===== src/rtl/alu_rs.sv =====
// Reservation station for the integer ALU: buffers dispatched micro-ops, captures
// operands from the CDB and issues the lowest-index operand-complete entry.
module alu_rs #(
    parameter int NUM_ENTRIES = 4,
    parameter int TAG_W       = 4
) (
    input  logic             clk,
    input  logic             rst,
    input  logic             flush,
    input  logic             dispatch_valid,
    output logic             dispatch_ready,
    input  logic [2:0]       dispatch_aluop,
    input  logic [TAG_W-1:0] dispatch_rob_tag,
    input  logic             dispatch_rs1_rdy,
    input  logic [31:0]      dispatch_rs1_val,
    input  logic [TAG_W-1:0] dispatch_rs1_tag,
    input  logic             dispatch_rs2_rdy,
    input  logic [31:0]      dispatch_rs2_val,
    input  logic [TAG_W-1:0] dispatch_rs2_tag,
    input  logic             cdb_valid,
    input  logic [TAG_W-1:0] cdb_tag,
    input  logic [31:0]      cdb_data,
    output logic             issue_valid,
    input  logic             issue_ready,
    output logic [2:0]       issue_aluop,
    output logic [31:0]      issue_a,
    output logic [31:0]      issue_b,
    output logic [TAG_W-1:0] issue_rob_tag
);
    localparam int IDX_W = (NUM_ENTRIES > 1) ? $clog2(NUM_ENTRIES) : 1;

    logic [NUM_ENTRIES-1:0] busy_r;
    logic [NUM_ENTRIES-1:0] rs1_rdy_r;
    logic [NUM_ENTRIES-1:0] rs2_rdy_r;
    logic [2:0]             aluop_r   [NUM_ENTRIES];
    logic [TAG_W-1:0]       rob_tag_r [NUM_ENTRIES];
    logic [31:0]            rs1_val_r [NUM_ENTRIES];
    logic [31:0]            rs2_val_r [NUM_ENTRIES];
    logic [TAG_W-1:0]       rs1_tag_r [NUM_ENTRIES];
    logic [TAG_W-1:0]       rs2_tag_r [NUM_ENTRIES];

    logic [NUM_ENTRIES-1:0] ready_vec_s;
    logic [IDX_W-1:0]       free_idx_s;
    logic [IDX_W-1:0]       issue_idx_s;
    logic                   issue_found_s;
    logic                   dispatch_fire_s;
    logic                   issue_fire_s;
    logic                   rs1_hit_s;
    logic                   rs2_hit_s;

    function automatic logic [IDX_W-1:0] lowest_idx(input logic [NUM_ENTRIES-1:0] vec);
        lowest_idx = '0;
        for (int i = NUM_ENTRIES - 1; i >= 0; i--) begin
            if (vec[i]) begin
                lowest_idx = IDX_W'(i);
            end else begin
                lowest_idx = lowest_idx;
            end
        end
    endfunction

    assign ready_vec_s     = busy_r & rs1_rdy_r & rs2_rdy_r;
    assign issue_found_s   = |ready_vec_s;
    assign issue_idx_s     = lowest_idx(ready_vec_s);
    assign free_idx_s      = lowest_idx(~busy_r);
    assign dispatch_ready  = ~(&busy_r);
    assign dispatch_fire_s = dispatch_valid & dispatch_ready;
    assign issue_fire_s    = issue_found_s & issue_ready;
    // A dispatched operand whose producer broadcasts this very cycle is captured directly
    assign rs1_hit_s = cdb_valid & ~dispatch_rs1_rdy & (dispatch_rs1_tag == cdb_tag);
    assign rs2_hit_s = cdb_valid & ~dispatch_rs2_rdy & (dispatch_rs2_tag == cdb_tag);

    // Issue port: present the selected entry, drive zeros when nothing is issuable
    always_comb begin
        issue_valid   = 1'b0;
        issue_aluop   = 3'b000;
        issue_a       = 32'h0000_0000;
        issue_b       = 32'h0000_0000;
        issue_rob_tag = '0;
        if (issue_found_s) begin
            issue_valid   = 1'b1;
            issue_aluop   = aluop_r[issue_idx_s];
            issue_a       = rs1_val_r[issue_idx_s];
            issue_b       = rs2_val_r[issue_idx_s];
            issue_rob_tag = rob_tag_r[issue_idx_s];
        end else begin
            issue_valid   = 1'b0;
        end
    end

    // Entry state: reset/flush clears everything, otherwise wakeup, retire and dispatch write
    always_ff @(posedge clk) begin
        if (rst || flush) begin
            busy_r    <= '0;
            rs1_rdy_r <= '0;
            rs2_rdy_r <= '0;
            for (int i = 0; i < NUM_ENTRIES; i++) begin
                aluop_r[i]   <= 3'b000;
                rob_tag_r[i] <= '0;
                rs1_val_r[i] <= 32'h0000_0000;
                rs2_val_r[i] <= 32'h0000_0000;
                rs1_tag_r[i] <= '0;
                rs2_tag_r[i] <= '0;
            end
        end else begin
            for (int i = 0; i < NUM_ENTRIES; i++) begin
                if (busy_r[i] && cdb_valid && !rs1_rdy_r[i] && (rs1_tag_r[i] == cdb_tag)) begin
                    rs1_rdy_r[i] <= 1'b1;
                    rs1_val_r[i] <= cdb_data;
                end
                if (busy_r[i] && cdb_valid && !rs2_rdy_r[i] && (rs2_tag_r[i] == cdb_tag)) begin
                    rs2_rdy_r[i] <= 1'b1;
                    rs2_val_r[i] <= cdb_data;
                end
                if (issue_fire_s && (issue_idx_s == IDX_W'(i))) begin
                    busy_r[i] <= 1'b0;
                end
                // Dispatch only targets a free slot, so it never races the retire above
                if (dispatch_fire_s && (free_idx_s == IDX_W'(i))) begin
                    busy_r[i]    <= 1'b1;
                    aluop_r[i]   <= dispatch_aluop;
                    rob_tag_r[i] <= dispatch_rob_tag;
                    rs1_rdy_r[i] <= dispatch_rs1_rdy | rs1_hit_s;
                    rs1_val_r[i] <= rs1_hit_s ? cdb_data : dispatch_rs1_val;
                    rs1_tag_r[i] <= dispatch_rs1_tag;
                    rs2_rdy_r[i] <= dispatch_rs2_rdy | rs2_hit_s;
                    rs2_val_r[i] <= rs2_hit_s ? cdb_data : dispatch_rs2_val;
                    rs2_tag_r[i] <= dispatch_rs2_tag;
                end
            end
        end
    end
endmodule

===== config.mk =====
export PLATFORM = ihp-sg13g2
export DESIGN_NAME = alu_rs
export DESIGN_NICKNAME = d
export VERILOG_FILES = /design/src/rtl/alu_rs.sv
export SDC_FILE = /design/constraint.sdc
export NUM_CORES = 1
export LEC_CHECK = 0
export BUFFER_PORTS_ARGS = -buffer_cell sg13g2_buf_2
export CORE_UTILIZATION = 55
export CTS_CLUSTER_SIZE = 4
export DETAILED_ROUTE_END_ITERATION = 12
export PLACE_DENSITY_LB_ADDON = 0.1
export SLEW_MARGIN = 0
export SYNTH_ARGS = -nofsm -noshare
export SYNTH_HDL_FRONTEND = slang
export SYNTH_SLANG_ARGS = --single-unit

===== constraint.sdc =====
create_clock -name clk -period 1.18 [get_ports clk]
set_input_delay 0.177 -clock clk [delete_from_list [all_inputs] [get_ports clk]]
set_output_delay 0.177 -clock clk [all_outputs]
set_load 0.1 [all_outputs]

## Yosys cells after proc, flatten, opt, wreduce, memory -nomap -nowiden

Memory sizes are Yosys's and may differ from the RTL's.
Index checks and enable logic that the tools add are counted.

| word-level totals | value |
|---|---|
| memories | 6 |
| bits in registers | 12 |
| RAM bits | 316 |
| input port bits | 123 |
| word-level logic and storage cells | 242 |
| output and inout port bits | 73 |

Memories:

| name | depth | bits a word | rd ports | clocked after Yosys merged registers in | write ports | RTL line | source |
|---|---|---|---|---|---|---|---|
| rs1_val_r | 4 | 32 | 1 | 0 | 4 | 37 | `logic [31:0] rs1_val_r [NUM_ENTRIES];` |
| rs2_val_r | 4 | 32 | 1 | 0 | 4 | 38 | `logic [31:0] rs2_val_r [NUM_ENTRIES];` |
| rob_tag_r | 4 | 4 | 1 | 0 | 4 | 36 | `logic [TAG_W-1:0] rob_tag_r [NUM_ENTRIES];` |
| rs1_tag_r | 4 | 4 | 4 | 0 | 4 | 39 | `logic [TAG_W-1:0] rs1_tag_r [NUM_ENTRIES];` |
| rs2_tag_r | 4 | 4 | 4 | 0 | 4 | 40 | `logic [TAG_W-1:0] rs2_tag_r [NUM_ENTRIES];` |
| aluop_r | 4 | 3 | 1 | 0 | 4 | 35 | `logic [2:0] aluop_r [NUM_ENTRIES];` |

| cells by class | value |
|---|---|
| muxes and demuxes | 109 |
| bitwise operators | 46 |
| reduce and logical (&&, ||, !) cells | 53 |
| equality and inequality tests | 16 |

Operator list:

| kind | count |
|---|---|
| $mux W32 | 20 |
| $mux W1 | 63 |
| $mux W4 | 13 |
| $eq A4 B4 Y1 | 10 |
| $or A1 B1 Y1 | 34 |
| $logic_and A1 B1 Y1 | 28 |
| $reduce_bool A2 Y1 | 12 |
| $mux W2 | 8 |
| $mux W3 | 5 |
| $and A4 B4 Y4 | 2 |
| $eq A2 B2 Y1 const B | 4 |
| $logic_not A1 Y1 | 8 |
| $and A1 B1 Y1 | 6 |
| $eq A2 B1 Y1 const B | 2 |
| $logic_not A2 Y1 | 2 |
| $not A4 Y4 | 1 |
| $reduce_and A4 Y1 | 1 |
| $reduce_or A4 Y1 | 1 |
| $not A1 Y1 | 3 |
| $logic_or A1 B1 Y1 | 1 |

## Depth between registers and ports, before layout

Gate-level depths: netlist (run 1).

| depth | value |
|---|---|
| depth after elaboration | 11 |
| gate-level depth with buffers | 10 |
| mapped depth without buffers | 5 |

## Worst setup path before layout (run 1)

No wires, ideal clock.

| timing path | value |
|---|---|
| path type | reg2out |
| start point | register busy_r[3] |
| end point | output issue_a[10] |
| buffers on the path | 4 |
| data arrival time | 1.568 ns |
| stages on the path, launching flop included | 10 |
| data required time | 1.003 ns |
| slack | -0.565 ns |
| cells stage by stage | dfrbpq_1 buf_4 and3_1 buf_4 and2_1 buf_4 buf_4 a22oi_1 or2_1 a21oi_1 |

| on the way | value |
|---|---|
| word-level cells in the longest chain between the ends | 8 |
| elaborated cells between the ends (all ways) | 9 |
| classes of those cells | mux: 5; bitwise: 2; reduce/logical: 1; memory: 1 |

Ends and longest elaborated chain:

| item | RTL line | source |
|---|---|---|
| from (decl) | 32 | `logic [NUM_ENTRIES-1:0] busy_r;` |
| from (signal assigned) | 94 | `busy_r <= '0;` |
| from (signal, indexed assignment) | 116 | `busy_r[i] <= 1'b0;` |
| from (signal, indexed assignment) | 120 | `busy_r[i] <= 1'b1;` |
| $and A4 B4 Y4 (*) (2 in a row) | 62 | `assign ready_vec_s = busy_r & rs1_rdy_r & rs2_rdy_r;` |
| $mux W2 (4 in a row) | 54 | `if (vec[i]) begin` |
| $mem_v2 Z4 W32 | -- |  |
| $mux W32 (*) | 80 | `if (issue_found_s) begin` |
| to (decl) | 26 | `output logic [31:0] issue_a,` |

Mark *: on every way between the ends. The rest lies on a longest branch, timed or not.

## Final worst setup path (run 1)

| timing path | value |
|---|---|
| start point | register rs1_rdy_r[2] |
| end point | output issue_b[5] |

| on the way | value |
|---|---|
| word-level cells in the longest chain between the ends | 7 |
| elaborated cells between the ends (all ways) | 8 |
| classes of those cells | mux: 4; bitwise: 2; reduce/logical: 1; memory: 1 |

Ends and longest elaborated chain:

| item | RTL line | source |
|---|---|---|
| from (decl) | 33 | `logic [NUM_ENTRIES-1:0] rs1_rdy_r;` |
| from (signal, indexed assignment) | 123 | `rs1_rdy_r[i] <= dispatch_rs1_rdy \| rs1_hit_s;` |
| $and A4 B4 Y4 (*) (2 in a row) | 62 |  |
| $mux W2 (3 in a row) | 54 |  |
| $mem_v2 Z4 W32 | -- |  |
| $mux W32 (*) | 80 |  |
| to (decl) | 27 | `output logic [31:0] issue_b,` |

Marked as above.

==> results.cfg, run 1 <==
[routing]
drc_errors = 0
drt_iter0_drc = 2584
wl_per_cell_um = 35.92
first_pass_iters = 5
num_vias = 24800
routed_via_density = 6.939
finalWirelength_um = 128400
postRouteAntennaNets = 0

[timing]
setup_slack_ns = -0.7300
min_period_ns = 1.910
slew-limit-headroom_pct = 87.37
tns_ns = -96.63
rsz0062_at_grt = yes
report.final.slew_viol_count = 0
skew_ns = 0.009420
hold_viol = 0
finalSetupViolations = 315
fmax_mhz = 523.6
drv_fanout = 1
fin_crit_sh_pct = 161.9
worstMarginPinSlew_ns = 0.3167

[worst_setup_path]
crit_path_end_kind = output port
path_class = reg -> out
path_buf_inv = 4
slowest_stage = dfrbpq_1
cp-start-kind = flip-flop
path_cells = buf_2, nand3_1, and2_2, buf_16, buf_16, a22oi_1, or2_1, a21oi_2, buf_16
path_delay_family = simple AND/OR/NAND/NOR gates
worstPathArrival_ns = 1.73
cp_common_cell = buf_16
cpPeakStageDelay_ns = 0.20
required_ns = 1.00
path_max_fanout = 8

[synthesis]
syn_area_um2 = 38360
synth-seq-cells = 328
yosysMostFrequentCell = dfrbpq_1
yosysWarnings = 1
synth_commonest_cells = 328 x dfrbpq_1, 268 x o21ai_1, 257 x a22oi_1
yosysTopAreaCellShare_pct = 41.89
ys_types = 34
synthFlopType = dfrbpq_1
synth_top_cells_by_area = dfrbpq_1 42%, a22oi_1 7.3%, o21ai_1 6.3%
synth_top_cell_by_area = dfrbpq_1
syn_area_per_cell_um2 = 14.84
ys_seq_area_share_pct = 41.89
synthCells = 2586

[clock_tree]
clockBufferDepth = 3
path_clk_slew_ns = 0.02
root_buffer = buf_8
cts_tree = built
clock-sinks = 328
clock_latency_ns = 0.42
ctsHtreeMaxLevel = 4
numCtsBuffers = 99

[floorplan]
die_area_um2 = 89460
nWellTaps = 0
placementRows = 69
num_io_pins = 196
die_w_um = 299.1
core_area_um2 = 68730
initial_core_util_pct = 55.82
fp.dieH_um = 299.1

[global_route]
grt_pass1_vias = 22460
grt_pass1_wl_um = 171800
grt_max_degree = 17
grt_overflow = 0
grtUsageTotal_pct = 16.64
antenna_found_initial = 0

[place]
gp_congestion = 0.5295
place_ws_ns = -0.4664
portBuffers = 195
hpwl_um = 85040

[run_status]
violations = max-fanout violations, negative setup slack
status = finished, violations left

[power]
ir_drop_uv = 9785
power.density_nw_per_um2 = 624.4
power.leakage_nw = 1381

[cells_and_area]
n_antenna_cell = 0
utilization_pct = 85.48
drive_gt1_share_pct = 26.75
design.final.nets = 3685
fillers = 2056
syn2layout_area_growth_pct = 53.15

[job]
max-cap-violations = 0

[hold_path]
hp-class = in -> reg
-- logic make-up after synthesis --
logic type / count (synthesis) / synth area share, %
flip-flops: 328 / 41.89
other: 1 / 0.01892
buffers and inverters: 541 / 14.05
AO/OA/AOI/OAI: 820 / 21.09
XOR/XNOR: 40 / 1.514
multiplexers: 32 / 1.665
AND/OR/NAND/NOR: 824 / 19.76
-- cells in the final DEF, fill, tap and decap left out, types with 2 or more instances in the layout --
master and count:
a21o_1 37, a21oi_1 152, a21oi_2 95, a221oi_1 11, a22oi_1 257, and2_1 37
and2_2 3, and3_1 127, buf_1 227, buf_16 242, buf_2 208, buf_4 59
buf_8 200, dfrbpq_1 323, dfrbpq_2 5, dlygate4sd3_1 67, inv_1 197, mux2_2 32
nand2_1 209, nand2_2 29, nand2b_1 2, nand3_1 105, nand4_1 4, nor2_1 42
nor2_2 13, nor2b_2 2, nor3_1 85, nor3_2 65, o21ai_1 268, or2_1 67
or3_1 29, tiehi 328, xnor2_1 14, xor2_1 26
-- sequential cells by signal (all words and copies together), names as in the netlist --
name / cells
rs2_tag_r: 16
rob_tag_r: 16
rs2_val_r: 128
busy_r: 4
rs1_tag_r: 16
rs1_val_r: 128
rs2_rdy_r: 4
aluop_r: 12
rs1_rdy_r: 4
-- where the power goes --
| part | switching (W) | internal (W) |
|---|---|---|
| sequential | 0.000109 | 0.0154 |
| clock | 0.00505 | 0.0138 |
| combinational | 0.00138 | 0.000995 |
| total | 0.00654 | 0.0301 |
-- per-stage QoR --
step                      hold slack [ns]  cells  area (um^2)  power, W
after floorplan                    0.2638   2913        41260   0.01668
after global placement             0.2854   3323        48820   0.01741
after detailed placement           0.2890   3326        48850   0.01747
after CTS                        0.004233   3530        56300   0.03626
after global routing             0.001465   3574        58750   0.03729
final                             0.02989   3574        58750   0.03668
-- worst paths after layout --
check / startpoint / end / slack, ns / depth (start not counted)
setup / recovery: rs1_rdy_r[2] / issue_b[5] / -0.73 / 9
hold / removal: dispatch_rs1_val[1] / rs1_val_r[2][1] / 0.03 / 3
setup reg to reg: busy_r[1] / rs1_val_r[1][17] / -0.32 / 10
hold reg to reg: aluop_r[2][0] / aluop_r[2][0] / 0.30 / 2
-- routing by layer --
metal | up-vias | wire [um] | global-route usage (%)
Metal1 | 10870 | - | -
Metal2 | 11670 | 59530 | 40.86
Metal3 | 2154 | 51880 | 25.46
Metal4 | 104 | 16160 | 1.779
Metal5 | - | 793 | 0.1116
-- what timing repair did --
item	in CTS	in global routing
hold buffers	66	1
setup buffers	27	52
gates resized for setup	154	250
pin swaps	107	250
endpoints found under the setup margin	373	388
hold endpoints to repair	87	1
-- layout make-up --
cell class / count / area, um^2 / share of cell area (%)
tie cells: 328 / 2380 / 4.052
clock buffers: 113 / 5104 / 8.687
flip-flops and latches: 328 / 16080 / 27.36
multi-input cells: 1716 / 18020 / 30.67
inverters: 199 / 1098 / 1.868
repair buffers: 890 / 16080 / 27.36
-- worst register-to-register path: cells and delay by family, from the launching register on --
family          cells  stage delay (ns)
buf+inv             5             0.52
mux                 1             0.14
simple gates        2             0.26
flops               1             0.18
compound gates      2             0.28
Note: power is estimated with default switching activity, not from simulation.
==> run 2: changes to the inputs <==
--- a/config.mk
+++ b/config.mk
@@ -6,10 +6,11 @@
 export NUM_CORES = 1
 export LEC_CHECK = 0
 export BUFFER_PORTS_ARGS = -buffer_cell sg13g2_buf_2
+export CORE_MARGIN = 20
 export CORE_UTILIZATION = 55
 export CTS_CLUSTER_SIZE = 4
 export DETAILED_ROUTE_END_ITERATION = 12
-export PLACE_DENSITY_LB_ADDON = 0.1
+export PLACE_DENSITY = 0.79
 export SLEW_MARGIN = 0
 export SYNTH_ARGS = -nofsm -noshare
 export SYNTH_HDL_FRONTEND = slang
==> results.cfg, run 2 (synthesis results as in run 1) <==
[hold_path]
hp-class = in -> reg
min_from = dispatch_rs1_tag[1]
min_to = rs1_tag_r[2][1]
min_path_cells = 4

[global_route]
grt_overflow = 0
grt_pass1_wl_um = 218600
grt_max_degree = 17
antenna_found_initial = 0
grt_pass1_vias = 25880
grtUsageTotal_pct = 20.84

[timing]
min_period_ns = 2.105
fin_crit_sh_pct = 178.4
slew-limit-headroom_pct = 87.16
hold_viol = 0
worstMarginPinSlew_ns = 0.3220
skew_ns = 0.01356
fmax_mhz = 475.1
setup_slack_ns = -0.9249
report.final.slew_viol_count = 0
finalSetupViolations = 383
drv_fanout = 1
rsz0062_at_grt = yes

[clock_tree]
cts_tree = built
numCtsBuffers = 99
path_clk_slew_ns = 0.02
clockBufferDepth = 3
root_buffer = buf_8
clock_latency_ns = 0.43
ctsHtreeMaxLevel = 4
clock-sinks = 328

[worst_setup_path]
cp-start-kind = flip-flop
timing.rr.start = busy_r[1]
path_max_fanout = 8
crit_path_end_kind = output port
path_class = reg -> out
r2r-end = rs1_val_r[3][24]
required_ns = 1.00
worstPathArrival_ns = 1.93
reg2reg_slack_ns = -0.41
reg2reg_depth = 12

[place]
dpl_cell_area_um2 = 48650
gp_congestion = 0.5259
hpwl_um = 85850
place_ws_ns = -0.4135
portBuffers = 195

[floorplan]
num_io_pins = 196
fp.dieH_um = 304.1
initial_core_util_pct = 55.82
nWellTaps = 0
core_area_um2 = 68730
die_w_um = 304.1
placementRows = 69
die_area_um2 = 92480

[run_status]
violations = max-fanout violations, negative setup slack
status = finished, violations left

[routing]
finalWirelength_um = 179500
wl_per_cell_um = 49.83
postRouteAntennaNets = 0
drc_errors = 0
routed_via_density = 8.356
num_vias = 30100
drt_iter0_drc = 5500
first_pass_iters = 6

[cells_and_area]
reg.largest.list = rs1_val_r x128, rs2_val_r x128
drive_gt1_share_pct = 26.37
n_antenna_cell = 0
layout_common_cells = 328 x tiehi, 321 x dfrbpq_1, 268 x o21ai_1
final_common_cell = tiehi
syn2layout_area_growth_pct = 54.28
stdcell_area_um2 = 59190
utilization_pct = 86.11
design.final.nets = 3713

[job]
max-cap-violations = 0

[power]
ir_drop_uv = 24440
power.leakage_nw = 1476
power.density_nw_per_um2 = 639.1
-- run 2: per-layer routing --
layer   global-route usage (%)  wire length (um)  vias to the layer above
Metal4                   8.393             46650                      616
Metal3                   28.11             62550                     5038
Metal2                   49.93             66030                    13530
Metal5                  0.1325              4244                        -
Metal1                       -                 -                    10920
-- run 2: stage by stage --
stage | instances | setup TNS [ns] | hold WS, ns | total power (W)
2_1_floorplan | 2913 | -19.87 | 0.2638 | 0.01668
3_3_place_gp | 3320 | -76.72 | 0.2833 | 0.01738
3_5_place_dp | 3322 | -92.99 | 0.2905 | 0.01745
4_1_cts | 3551 | -77.43 | 0.002051 | 0.03643
5_1_grt | 3602 | -149.47 | 0.03340 | 0.03802
6_report | 3602 | -135.91 | 0.06020 | 0.03783
-- run 2: worst max-delay path: stages (launching register included) --
cell and delay [ns]:
dfrbpq_1 0.22, and3_1 0.13, or2_1 0.14, o21ai_1 0.25, buf_8 0.19, buf_1 0.17, a22oi_1 0.13, a21oi_2 0.15
buf_16 0.13
-- run 2: how the worst max path moves through the flow --
stage	from	to	slack, ns
3_3_place_gp	busy_r[0]	rs1_val_r[1][30]	-0.39
3_5_place_dp	busy_r[2]	issue_a[1]	-0.41
4_1_cts	rs1_rdy_r[3]	issue_a[24]	-0.71
2_1_floorplan	busy_r[2]	issue_a[19]	-0.28
6_report	rs1_rdy_r[2]	issue_b[23]	-0.92
5_1_grt	rs1_rdy_r[2]	issue_b[23]	-1.01
-- run 2: what timing repair did --
item	CTS	global route
endpoints found under the hold margin	94	0
setup buffers	49	72
setup endpoints to repair	384	397
pin swaps	116	199
gates resized for setup	195	245
hold buffers	73	0
-- run 2: final cells by class --
type,count,area (um^2)
flip-flops and latches,328,16080
tie cells,328,2380
inverters,199,1096
fillers,1471,9546
clock buffers,113,5104
multi-input cells,1716,17910
repair buffers,918,16610
-- run 2: report_power, final --
| part | switching (W) | internal, W | total (W) |
|---|---|---|---|
| Sequential | 0.000150 | 0.0154 | 0.0155 |
| Combinational | 0.00172 | 0.00103 | 0.00275 |
| Clock | 0.00577 | 0.0138 | 0.0196 |
==> run 3: changes to the inputs <==
--- a/config.mk
+++ b/config.mk
@@ -10,7 +10,7 @@
 export CORE_UTILIZATION = 55
 export CTS_CLUSTER_SIZE = 4
 export DETAILED_ROUTE_END_ITERATION = 12
-export PLACE_DENSITY = 0.79
+export PLACE_DENSITY_LB_ADDON = 0.15
 export SLEW_MARGIN = 0
 export SYNTH_ARGS = -nofsm -noshare
 export SYNTH_HDL_FRONTEND = slang
==> results.cfg, run 3 (synthesis results as in run 1) <==
[floorplan]
nWellTaps = 0
fp.dieH_um = 304.1
placementRows = 69
core_area_um2 = 68730
die_area_um2 = 92480
initial_core_util_pct = 55.82
die_w_um = 304.1
num_io_pins = 196

[routing]
drc_errors = 0
first_pass_iters = 5
wirelength_metal2_um = 57320
postRouteAntennaNets = 0
finalWirelength_um = 119900
maxUsedRoutingLayer = Metal5
wl_metal3_um = 50350
wl_metal4_um = 11810
wl_per_cell_um = 33.78
routed_via_density = 6.693
drt_iter0_drc = 2271
num_vias = 23750

[worst_setup_path]
cpPeakStageDelay_ns = 0.18
path_class = reg -> out
cp-start-kind = flip-flop
path_cells = and3_2, or2_1, o21ai_1, buf_8, buf_16, buf_16, a22oi_1, a21oi_2, buf_16
worstPathArrival_ns = 1.70
crit_path_end_kind = output port
path_delay_family = buffers and inverters
path_max_fanout = 7
required_ns = 1.00
path_buf_inv = 4
cp_common_cell = buf_16
slowest_stage = dfrbpq_2

[global_route]
grt_pass1_vias = 22630
grtUsageTotal_pct = 16.26
grt_pass1_wl_um = 174500
grt_overflow = 0
grt_max_degree = 17
antenna_found_initial = 0

[cells_and_area]
n_antenna_cell = 0
final_common_cell = tiehi
design.final.nets = 3660
finalNonFillerCells = 3549
layout_common_cells = 328 x tiehi, 321 x dfrbpq_1, 268 x o21ai_1
reg.largest.list = rs1_val_r x128, rs2_val_r x128
drive_gt1_share_pct = 23.84
syn2layout_area_growth_pct = 47.88

[power]
power.leakage_nw = 1430
power.density_nw_per_um2 = 643.2
p_clk_share_pct = 51.4
sw_frac_of_total_pct = 17.56
p_sw_w = 0.006408
p_seq_share_pct = 42.4
comb_power_share_pct = 6.2
internal-power_w = 0.03008
ir_drop_uv = 23380

[place]
dp_cells = 3336
portBuffers = 195
hpwl_um = 85460
gp_congestion = 0.5478
place_ws_ns = -0.3652

[job]
max-cap-violations = 0

[timing]
fin_hold_ws_ns = 0.04309
report.final.slew_viol_count = 0
setup_slack_ns = -0.6950
fin_crit_sh_pct = 158.9
rsz0062_at_grt = yes
tns_ns = -64.40
min_period_ns = 1.875
hold_viol = 0
drv_fanout = 1
slew-limit-headroom_pct = 90.37
worstMarginPinSlew_ns = 0.2414
fmax_mhz = 533.3
skew_ns = 0.01221
finalSetupViolations = 321

[clock_tree]
clock_latency_ns = 0.42
ctsHtreeMaxLevel = 4
cts_tree = built
numCtsBuffers = 99
root_buffer = buf_8
path_clk_slew_ns = 0.02
clockBufferDepth = 3
clock-sinks = 328

[run_status]
status = finished, violations left
violations = max-fanout violations, negative setup slack

[hold_path]
hp-class = in -> reg
run 3: worst paths after layout:
check | endpoint | from | slack, ns | cells past startpoint
worst max-delay path | issue_a[20] | busy_r[3] | -0.69 | 9
worst min-delay path | rs1_val_r[0][5] | cdb_data[5] | 0.04 | 3
worst max register to register | rs1_val_r[3][22] | busy_r[3] | -0.21 | 10
worst min register to register | rs2_val_r[3][31] | rs2_val_r[3][31] | 0.29 | 2
run 3: power by group through the flow:
stage / clock (W) / sequential (W) / combinational, W
2_1_floorplan: 0 / 0.0155 / 0.00115
3_3_place_gp: 0 / 0.0156 / 0.00184
3_5_place_dp: 0 / 0.0156 / 0.00190
4_1_cts: 0.0187 / 0.0155 / 0.00211
5_1_grt: 0.0192 / 0.0155 / 0.00239
6_report: 0.0188 / 0.0155 / 0.00225
run 3: cell type report:
type	instances	area, um^2
sequential	328	16080
tie	328	2380
clock buffer	113	5104
multi-input combinational	1716	17560
timing repair buffer	865	14520
fill	2300	12000
inverter	199	1089
run 3: per-stage QoR:
stage / utilization (%) / instance area [um^2] / power, W
2_1_floorplan: - / 41260 / 0.01668
3_3_place_gp: 71.59 / 49200 / 0.01741
3_5_place_dp: 71.62 / 49220 / 0.01747
4_1_cts: 81.99 / 56350 / 0.03625
5_1_grt: 82.54 / 56730 / 0.03706
6_report: 82.54 / 56730 / 0.03649
run 3: repair_timing:
item,in CTS,in global routing
setup buffers,24,11
gates resized for setup,115,43
setup endpoints to repair,386,377
hold buffers,69,0
hold endpoints to repair,90,0
pin swaps,45,59
run 3: layer usage:
metal   global-route usage, %  vias up
Metal4                  1.345       48
Metal1                      -    10790
Metal5                      0        -
Metal2                  40.39    11170
Metal3                  25.03     1746
run 3: worst min-delay path: cells and delay by family:
| family | cells | cell delay, ns |
|---|---|---|
| buffers and inverters | 1 | 0.11 |
| AOI/OAI and AO/OA | 1 | 0.06 |
| and+or+nand+nor | 1 | 0.08 |
